===== config.mk =====
export PLATFORM = ihp-sg13g2
export DESIGN_NAME = reg_access_ctrl
export DESIGN_NICKNAME = d
export VERILOG_FILES = /design/src/rtl/reg_access_pkg.sv /design/src/rtl/rmw_merge.sv /design/src/rtl/reg_access_ctrl.sv
export SDC_FILE = /design/constraint.sdc
export NUM_CORES = 2
export LEC_CHECK = 0
export ABC_AREA = 1
export BUFFER_PORTS_ARGS = -buffer_cell sg13g2_buf_2
export CORE_AREA = 18 18 463 466
export CTS_BUF_LIST = sg13g2_buf_4 sg13g2_buf_8
export CTS_CLUSTER_SIZE = 7
export DETAILED_ROUTE_END_ITERATION = 12
export DIE_AREA = 0 0 481 484
export PLACE_DENSITY_LB_ADDON = 0.12
export SKIP_LAST_GASP = 1
export SLEW_MARGIN = 0
export SYNTH_ARGS = -nofsm -noshare
export SYNTH_HDL_FRONTEND = slang
export SYNTH_SLANG_ARGS = --single-unit

===== constraint.sdc =====
create_clock -name clk -period 1.3 [get_ports clk]
set_clock_uncertainty 0.2 [all_clocks]
set_input_delay 0.13 -clock clk [delete_from_list [all_inputs] [get_ports clk]]
set_output_delay 0.13 -clock clk [all_outputs]
set_load 0.02 [all_outputs]

===== src/rtl/reg_access_pkg.sv =====
// reg_access_pkg: op encodings, controller states and default width for the 256-bit register port.
package reg_access_pkg;
    localparam int DEF_WIDTH = 256;
    typedef enum logic [1:0] {OP_READ = 2'b00, OP_WRITE = 2'b01, OP_SET = 2'b10, OP_CLEAR = 2'b11} op_e;
    typedef enum logic [1:0] {IDLE, RD, WR, RSP} state_e;
endpackage


===== src/rtl/rmw_merge.sv =====
// rmw_merge: combinational new-word computation for WRITE, SET and CLEAR.
module rmw_merge
    import reg_access_pkg::*;
#(
    parameter int WIDTH = DEF_WIDTH
) (
    input  logic [1:0]       op,
    input  logic [WIDTH-1:0] old,
    input  logic [WIDTH-1:0] mask,
    output logic [WIDTH-1:0] merged
);
    always_comb merged = op == OP_SET   ? old | mask :
                         op == OP_CLEAR ? old & ~mask :
                         op == OP_WRITE ? mask : old;
endmodule


===== src/rtl/reg_access_ctrl.sv =====
// reg_access_ctrl: sequences the register Enable/ReadWrite protocol for read, write, set and clear requests.
module reg_access_ctrl
    import reg_access_pkg::*;
#(
    parameter int WIDTH = DEF_WIDTH
) (
    input  logic             clk,
    input  logic             reset,
    input  logic             ReqValid,
    output logic             ReqReady,
    input  logic [1:0]       ReqOp,
    input  logic [WIDTH-1:0] ReqData,
    output logic             RspValid,
    input  logic             RspReady,
    output logic [WIDTH-1:0] RspData,
    output logic             RegEnable,
    output logic             RegReadWrite,
    output logic [WIDTH-1:0] RegWrData,
    input  logic [WIDTH-1:0] RegRdData
);
    state_e           state;
    op_e              op_q;
    logic [WIDTH-1:0] data_q;
    logic [WIDTH-1:0] hold;
    logic [WIDTH-1:0] merged;

    // merge straight from the read bus so the write word is registered by the end of RD
    rmw_merge #(.WIDTH(WIDTH)) u_merge (
        .op    (op_q),
        .old   (RegRdData),
        .mask  (data_q),
        .merged(merged)
    );

    always_ff @(posedge clk) begin
        if (reset) begin
            state        <= IDLE;
            op_q         <= OP_READ;
            data_q       <= '0;
            hold         <= '0;
            ReqReady     <= 1'b1;
            RspValid     <= 1'b0;
            RspData      <= '0;
            RegEnable    <= 1'b0;
            RegReadWrite <= 1'b1;
            RegWrData    <= '0;
        end else begin
            case (state)
                IDLE: if (ReqValid) begin
                    op_q      <= op_e'(ReqOp);
                    data_q    <= ReqData;
                    ReqReady  <= 1'b0;
                    RegEnable <= 1'b1;
                    if (op_e'(ReqOp) == OP_WRITE) begin
                        state        <= WR;
                        RegReadWrite <= 1'b0;
                        RegWrData    <= ReqData;
                    end else begin
                        state        <= RD;
                        RegReadWrite <= 1'b1;
                    end
                end
                RD: begin
                    hold <= RegRdData;
                    if (op_q == OP_READ) begin
                        state     <= RSP;
                        RegEnable <= 1'b0;
                        RspValid  <= 1'b1;
                        RspData   <= RegRdData;
                    end else begin
                        state        <= WR;
                        RegReadWrite <= 1'b0;
                        RegWrData    <= merged;
                    end
                end
                WR: begin
                    state        <= RSP;
                    RegEnable    <= 1'b0;
                    RegReadWrite <= 1'b1;
                    RspValid     <= 1'b1;
                    RspData      <= op_q == OP_WRITE ? data_q : hold;
                end
                RSP: if (RspReady) begin
                    state    <= IDLE;
                    RspValid <= 1'b0;
                    ReqReady <= 1'b1;
                end
            endcase
        end
    end
endmodule

=== Yosys cells after proc, flatten, opt, wreduce, memory -nomap -nowiden ===
Index checks and enable logic that the tools add are counted.

* Eq/ne operators: 12
* Multiplexer cells: 28
* Bitwise operators: 3
* Reductions and logical operators: 15

{| class="wikitable"
|+ Operators with widths
! operator !! count
|-
| 2-to-1 mux 256 bit || 8
|-
| one-hot mux 256 bit (2 select lines) || 2
|-
| AND 256 bit || 1
|-
| inverter 256 bit || 1
|-
| OR 256 bit || 1
|-
| AND reduction 3 bit || 4
|-
| 2-to-1 mux 1 bit || 10
|-
| inequality test 2 bit (second input constant) || 5
|-
| one-hot mux 1 bit (3 select lines) || 3
|-
| == test 2 bit (second input constant) || 4
|-
| one-hot mux 2 bit (4 select lines) || 1
|-
| == test 2 x 1 -> 1 bit (second input constant) || 3
|-
| 2-to-1 mux 2 bit || 3
|-
| AND reduction 2 bit || 3
|-
| nonzero test 2 bit || 3
|-
| nonzero test 3 bit || 2
|-
| logical NOT 2 bit || 2
|-
| AND reduction 4 bit || 1
|-
| one-hot mux 1 bit (2 select lines) || 1
|}

* Register bits: 1032
* Output and inout bits: 516
* Logic and storage cells: 68

=== Depth between registers and ports, before layout ===
* Depth in word-level cells: 6
* Mapped depth: 12
* Mapped depth without buffers: 8

=== Cells and area by module ===
Synthesis repeated with hierarchy kept, for this count alone.

* Cells, all modules: 7095
* Area, all modules: 111759.8 um^2

{| class="wikitable"
|+ Modules (own cells, without submodules)
! module !! instances !! cells an instance !! area each (um^2)
|-
| reg_access_ctrl || 1 || 5981 || 101109.3
|-
| rmw_merge || 1 || 1114 || 10650.5
|}

=== Least setup slack after synthesis ===
OpenSTA, ideal clock, no wires.

* Kind: reg-to-reg
* Start: reg state[1]
* End: reg RegWrData[185]
* Setup time: 0.128 ns
* Arrival time: 1.038 ns
* Required time: 0.972 ns
* Path slack: -0.067 ns
* Cell stages (with the launch flop): 13
* Period minus slack after synthesis: 1.367 ns
* Cell sequence: dfrbpq_1 -> buf_8 -> nor2_2 -> buf_8 -> nand2_2 -> nand2b_1 -> buf_4 -> or2_2 -> buf_8 -> buf_16 -> buf_16 -> nand2_2 -> a21oi_2

* Word-level cells in the longest chain between the ends: 3
* Elaborated cells between the ends (all ways): 8

{| class="wikitable"
|+ Ends and longest elaborated chain
! element !! line !! source
|-
| start: declaration || reg_access_ctrl.sv:21 || <nowiki>state_e state;</nowiki>
|-
| start signal: assignment || reg_access_ctrl.sv:37 || <nowiki>state <= IDLE;</nowiki>
|-
| start signal: assignment || reg_access_ctrl.sv:55 || <nowiki>state <= WR;</nowiki>
|-
| start signal: assignment || reg_access_ctrl.sv:59 || <nowiki>state <= RD;</nowiki>
|-
| == test 2 x 1 -> 1 bit / logical NOT 2 bit (equally long branches) || reg_access_ctrl.sv:48 || <nowiki>case (state)</nowiki>
|-
| inequality test 2 bit (no source line) / nonzero test 2 bit (equally long branches) || -- ||
|-
| AND reduction 4 bit (no source line) || -- ||
|-
| end signal: assignment || reg_access_ctrl.sv:57 || <nowiki>RegWrData <= ReqData;</nowiki>
|-
| end signal: assignment || reg_access_ctrl.sv:73 || <nowiki>RegWrData <= merged;</nowiki>
|-
| end: declaration || reg_access_ctrl.sv:18 || <nowiki>output logic [WIDTH-1:0] RegWrData,</nowiki>
|}

Several ways; a longest one is shown, not always the timed one.
A chain may end at the register's enable or synchronous reset.

=== Worst setup path after layout ===
* Start: in ReqOp[1]
* End: reg RegWrData[215]

* Word-level cells in the longest chain between the ends: 3

{| class="wikitable"
|+ Ends and longest elaborated chain
! element !! line !! source
|-
| start: declaration || reg_access_ctrl.sv:11 || <nowiki>input logic [1:0] ReqOp,</nowiki>
|-
| == test 2 x 1 -> 1 bit || reg_access_ctrl.sv:54 || <nowiki>if (op_e'(ReqOp) == OP_WRITE) begin</nowiki>
|-
| inequality test 2 bit (no source line) || -- ||
|-
| AND reduction 4 bit (no source line) || -- ||
|}

No other way between the ends.

==> load_flow_metrics.sql <==
INSERT INTO impl_metrics (metric_group, metric, value, unit) VALUES
('outcome', 'status', 'finished with violations', ''),
('outcome', 'failed_checks', 'fanout limit, setup timing', ''),
('synthesis', 'post_synth_inst_count', '6864', ''),
('timing', 'max_slew.worst_pin.slew', '345', 'ps'),
('clocking', 'cts.reportedPaths.clkPinSlew', '30', 'ps'),
('worst_setup_path', 'critical_path.endpoint_type', 'flip-flop', ''),
('drt', 'ant_nets', '0', ''),
('power', 'leakagePower', '4220', 'nW'),
('layout', 'num_antenna_cells', '0', ''),
('timing', 'final_critical_path_setup_slack', '-373', 'ps'),
('layout', 'most-common-layout-cells', '1298 x sg13g2_buf_2, 1032 x sg13g2_tiehi, 1028 x sg13g2_dfrbpq_1', ''),
('floorplan', 'die_w', '481', 'um'),
('clocking', 'clock_tree_from_tritoncts', 'built', ''),
('drt', 'drt-total-wl', '361', 'mm'),
('drt', 'routed_wire_length_per_instance', '33.8', 'um'),
('timing', 'number_of_failing_hold_endpoints_at_the_final_stage', '0', ''),
('placement', 'hpwlAfterDp', '245', 'mm'),
('clocking', 'ctsHtreeMaxLevel', '5', ''),
('worst_hold_path', 'worstHoldPathType', 'input pin to flip-flop', ''),
('timing', 'count_of_pins_over_their_slew_limit', '0', ''),
('clocking', 'cts_buffer_depth', '4', ''),
('power', 'fin_total_pwr', '111', 'mW'),
('layout', 'layout.core_utilization', '0.786', ''),
('floorplan', 'core_area', '198000', 'um^2'),
('drt', 'drc', '0', ''),
('global_route', 'residual_overflow_from_global_routing', '0', ''),
('synthesis', 'avgSynthCellArea', '15.2', 'um^2'),
('floorplan', 'tap-cell-count', '0', ''),
('worst_setup_path', 'crit_type', 'input pin to flip-flop', ''),
('worst_setup_path', 'cp_data_arrival_time', '1820', 'ps'),
('global_route', 'grt_pass1_wl', '479', 'mm'),
('synthesis', 'post_synth_instance_area', '104000', 'um^2'),
('timing', 'fanout_violations', '1', ''),
('power', 'power_per_cell_area', '714', 'nW/um^2'),
('layout', 'final_common_cell', 'sg13g2_buf_2', ''),
('clocking', 'worst_skew_pair.late_latency', '480', 'ps'),
('power', 'irDropWorstVdd', '0.0230', 'V'),
('drt', 'count_of_routing_violations_after_the_opening_detailed_route_iteration', '6525', ''),
('drt', 'detailed_route_vias_per_instance', '6.27', ''),
('synthesis', 'ys_ff_latch', '1032', ''),
('floorplan', 'dieHeight', '484', 'um'),
('layout', 'fillers', '7448', ''),
('timing', 'finalCritPeriodShare', '1.29', ''),
('timing', 'timing.final.setup_violations', '1012', ''),
('timing', 'fin_worst_hold_slack', '78.7', 'ps'),
('clocking', 'cts_root_buf', 'sg13g2_buf_8', ''),
('global_route', 'grt_max_degree', '17', ''),
('timing', 'relSlewSlack', '0.862', ''),
('worst_setup_path', 'worstSetupStartpointType', 'input pin', ''),
('worst_setup_path', 'cp.required', '1440', 'ps'),
('global_route', 'antenna_violations_before_repair', '0', ''),
('timing', 'fin_tns_setup', '-137960', 'ps'),
('clocking', 'cts_made_buffers', '197', ''),
('timing', 'min_period', '1670', 'ps'),
('floorplan', 'total_number_of_placement_rows', '118', ''),
('floorplan', 'initial_core_util', '0.525', ''),
('drt', 'detailedRoute.firstPassIterationCount', '5', ''),
('floorplan', 'die_area', '233000', 'um^2'),
('layout', 'post_layout_instance_area', '156000', 'um^2'),
('clocking', 'clock_sink_count', '1032', ''),
('placement', 'gp_congestion', '0.598', ''),
('global_route', 'overall_global_routing_resource_usage', '0.176', ''),
('drt', 'vias', '67020', ''),
('timing', 'max_freq', '0.598', 'GHz'),
('synthesis', 'synth_sequential_area_ratio', '0.486', ''),
('placement', 'portBuffers', '1033', ''),
('layout', 'drive_gt1_frac', '0.275', ''),
('floorplan', 'floorplan.io_pins', '1034', ''),
('placement', 'detailed_place.area', '130000', 'um^2'),
('synthesis', 'netlist-cell-type-count', '23', ''),
('flow_run', 'maxCapViolations', '0', ''),
('timing', 'grt_setup_unrepaired', 'true', ''),
('worst_setup_path', 'cp_max_fo', '8', ''),
('global_route', 'grt_pass1_vias', '61649', ''),
('worst_hold_path', 'hold-path-cell-count', '4', ''),
('synthesis', 'yosysWarnings', '1', ''),
('layout', 'area.growth.synth_to_final', '49.7', '%'),
('layout', 'finalNetCount', '11194', ''),
('worst_setup_path', 'ff2ff_path_depth', '11', '');
==> cell families after synthesis <==
kind of cell              Yosys count  share of synthesized area
and+or+nand+nor                  2331                      0.185
AOI/OAI and AO/OA                2316                      0.219
buffers and inverters            1183                      0.109
DFF                              1032                      0.486
xor gates and xnor gates            1                   0.000140
other                               1                  0.0000698
==> layout make-up <==
class                           instances  area (um^2)  share of cell area
Inverter                              523         2870              0.0184
Clock inverter                          1         10.9           0.0000699
Sequential cell                      1032        50600               0.325
Multi-Input combinational cell       4648        43500               0.279
Tie cell                             1032         7490              0.0481
Clock buffer                          209         4930              0.0316
Timing Repair Buffer                 3242        46500               0.298
==> worst paths after layout <==
path,from,to,slack [ps]
setup / recovery,ReqOp[1],RegWrData[215],-370
hold / removal,RegRdData[206],hold[206],80
setup reg to reg,state[0],RspData[21],-320
hold reg to reg,hold[178],hold[178],90
==> where the power goes <==
part	switching, mW	total [mW]	internal, mW
registers	2.83	53.5	50.6
logic	19.1	36.6	17.5
clock network	9.36	21.2	11.9
total	31.3	111	80.0
==> registers in the layout (all words and copies together), names as in the netlist <==
register,cells
ReqReady,1
RegWrData,256
RegReadWrite,1
data_q,256
state,2
RegEnable,1
RspData,256
op_q,2
hold,256
RspValid,1
==> worst max-delay path, cell delays in order <==
cell and delay [ps]:
sg13g2_buf_2 60, sg13g2_dlygate4sd3_1 400, sg13g2_inv_1 70, sg13g2_nand2_2 110, sg13g2_buf_4 110, sg13g2_nand2_2 40
sg13g2_nand2_2 100, sg13g2_buf_4 100, sg13g2_buf_8 90, sg13g2_buf_8 100, sg13g2_buf_2 130, sg13g2_nor3_2 130
sg13g2_nand2_1 130, sg13g2_a21oi_2 90
==> per-stage QoR <==
step                      cells  worst slack (ps)
final                     10687              -373
after global routing      10687              -397
after CTS                 10554              -211
after detailed placement   9568              -620
after global placement     9551              -358
after floorplan            7895             -66.7
==> cells in the mapped netlist <==
cell             count  area [um^2]
sg13g2_a21oi_1    1038         9420
sg13g2_a21oi_2     250         3630
sg13g2_a22oi_1     256         2780
sg13g2_buf_1       133          965
sg13g2_buf_16       29         1320
sg13g2_buf_2       263         2390
sg13g2_buf_4       186         2700
sg13g2_buf_8        49         1160
sg13g2_dfrbpq_1   1032        50600
sg13g2_inv_1       521         2840
sg13g2_inv_2         2         14.5
sg13g2_nand2_1    1045         7580
sg13g2_nand2_2     254         2770
sg13g2_nand2b_1      2         18.1
sg13g2_nand3_1     513         4650
sg13g2_nand4_1       1         10.9
sg13g2_nor2_1      256         1860
sg13g2_nor2_2        3         32.7
sg13g2_nor3_1      256         2320
sg13g2_o21ai_1     772         7000
sg13g2_or2_2         1         10.9
sg13g2_tiehi         1         7.26
sg13g2_xor2_1        1         14.5
==> per-layer routing <==
metal	global-route usage	up-vias	wire length (um)
Metal1	-	30698	-
Metal2	0.417	31276	169000
Metal3	0.274	4895	147000
Metal4	0.0281	151	44600
Metal5	0.000510	-	1090
==> timing repair <==
item                                    4_1_cts  5_1_grt
hold buffers                                755       57
pin swaps                                    59      300
hold endpoints to repair                   1032       62
endpoints found under the setup margin     1030     1104
gates resized for setup                     169      657
cloned                                        0        0
setup buffers                                23       83
Note: power is estimated with default switching activity, not from simulation.
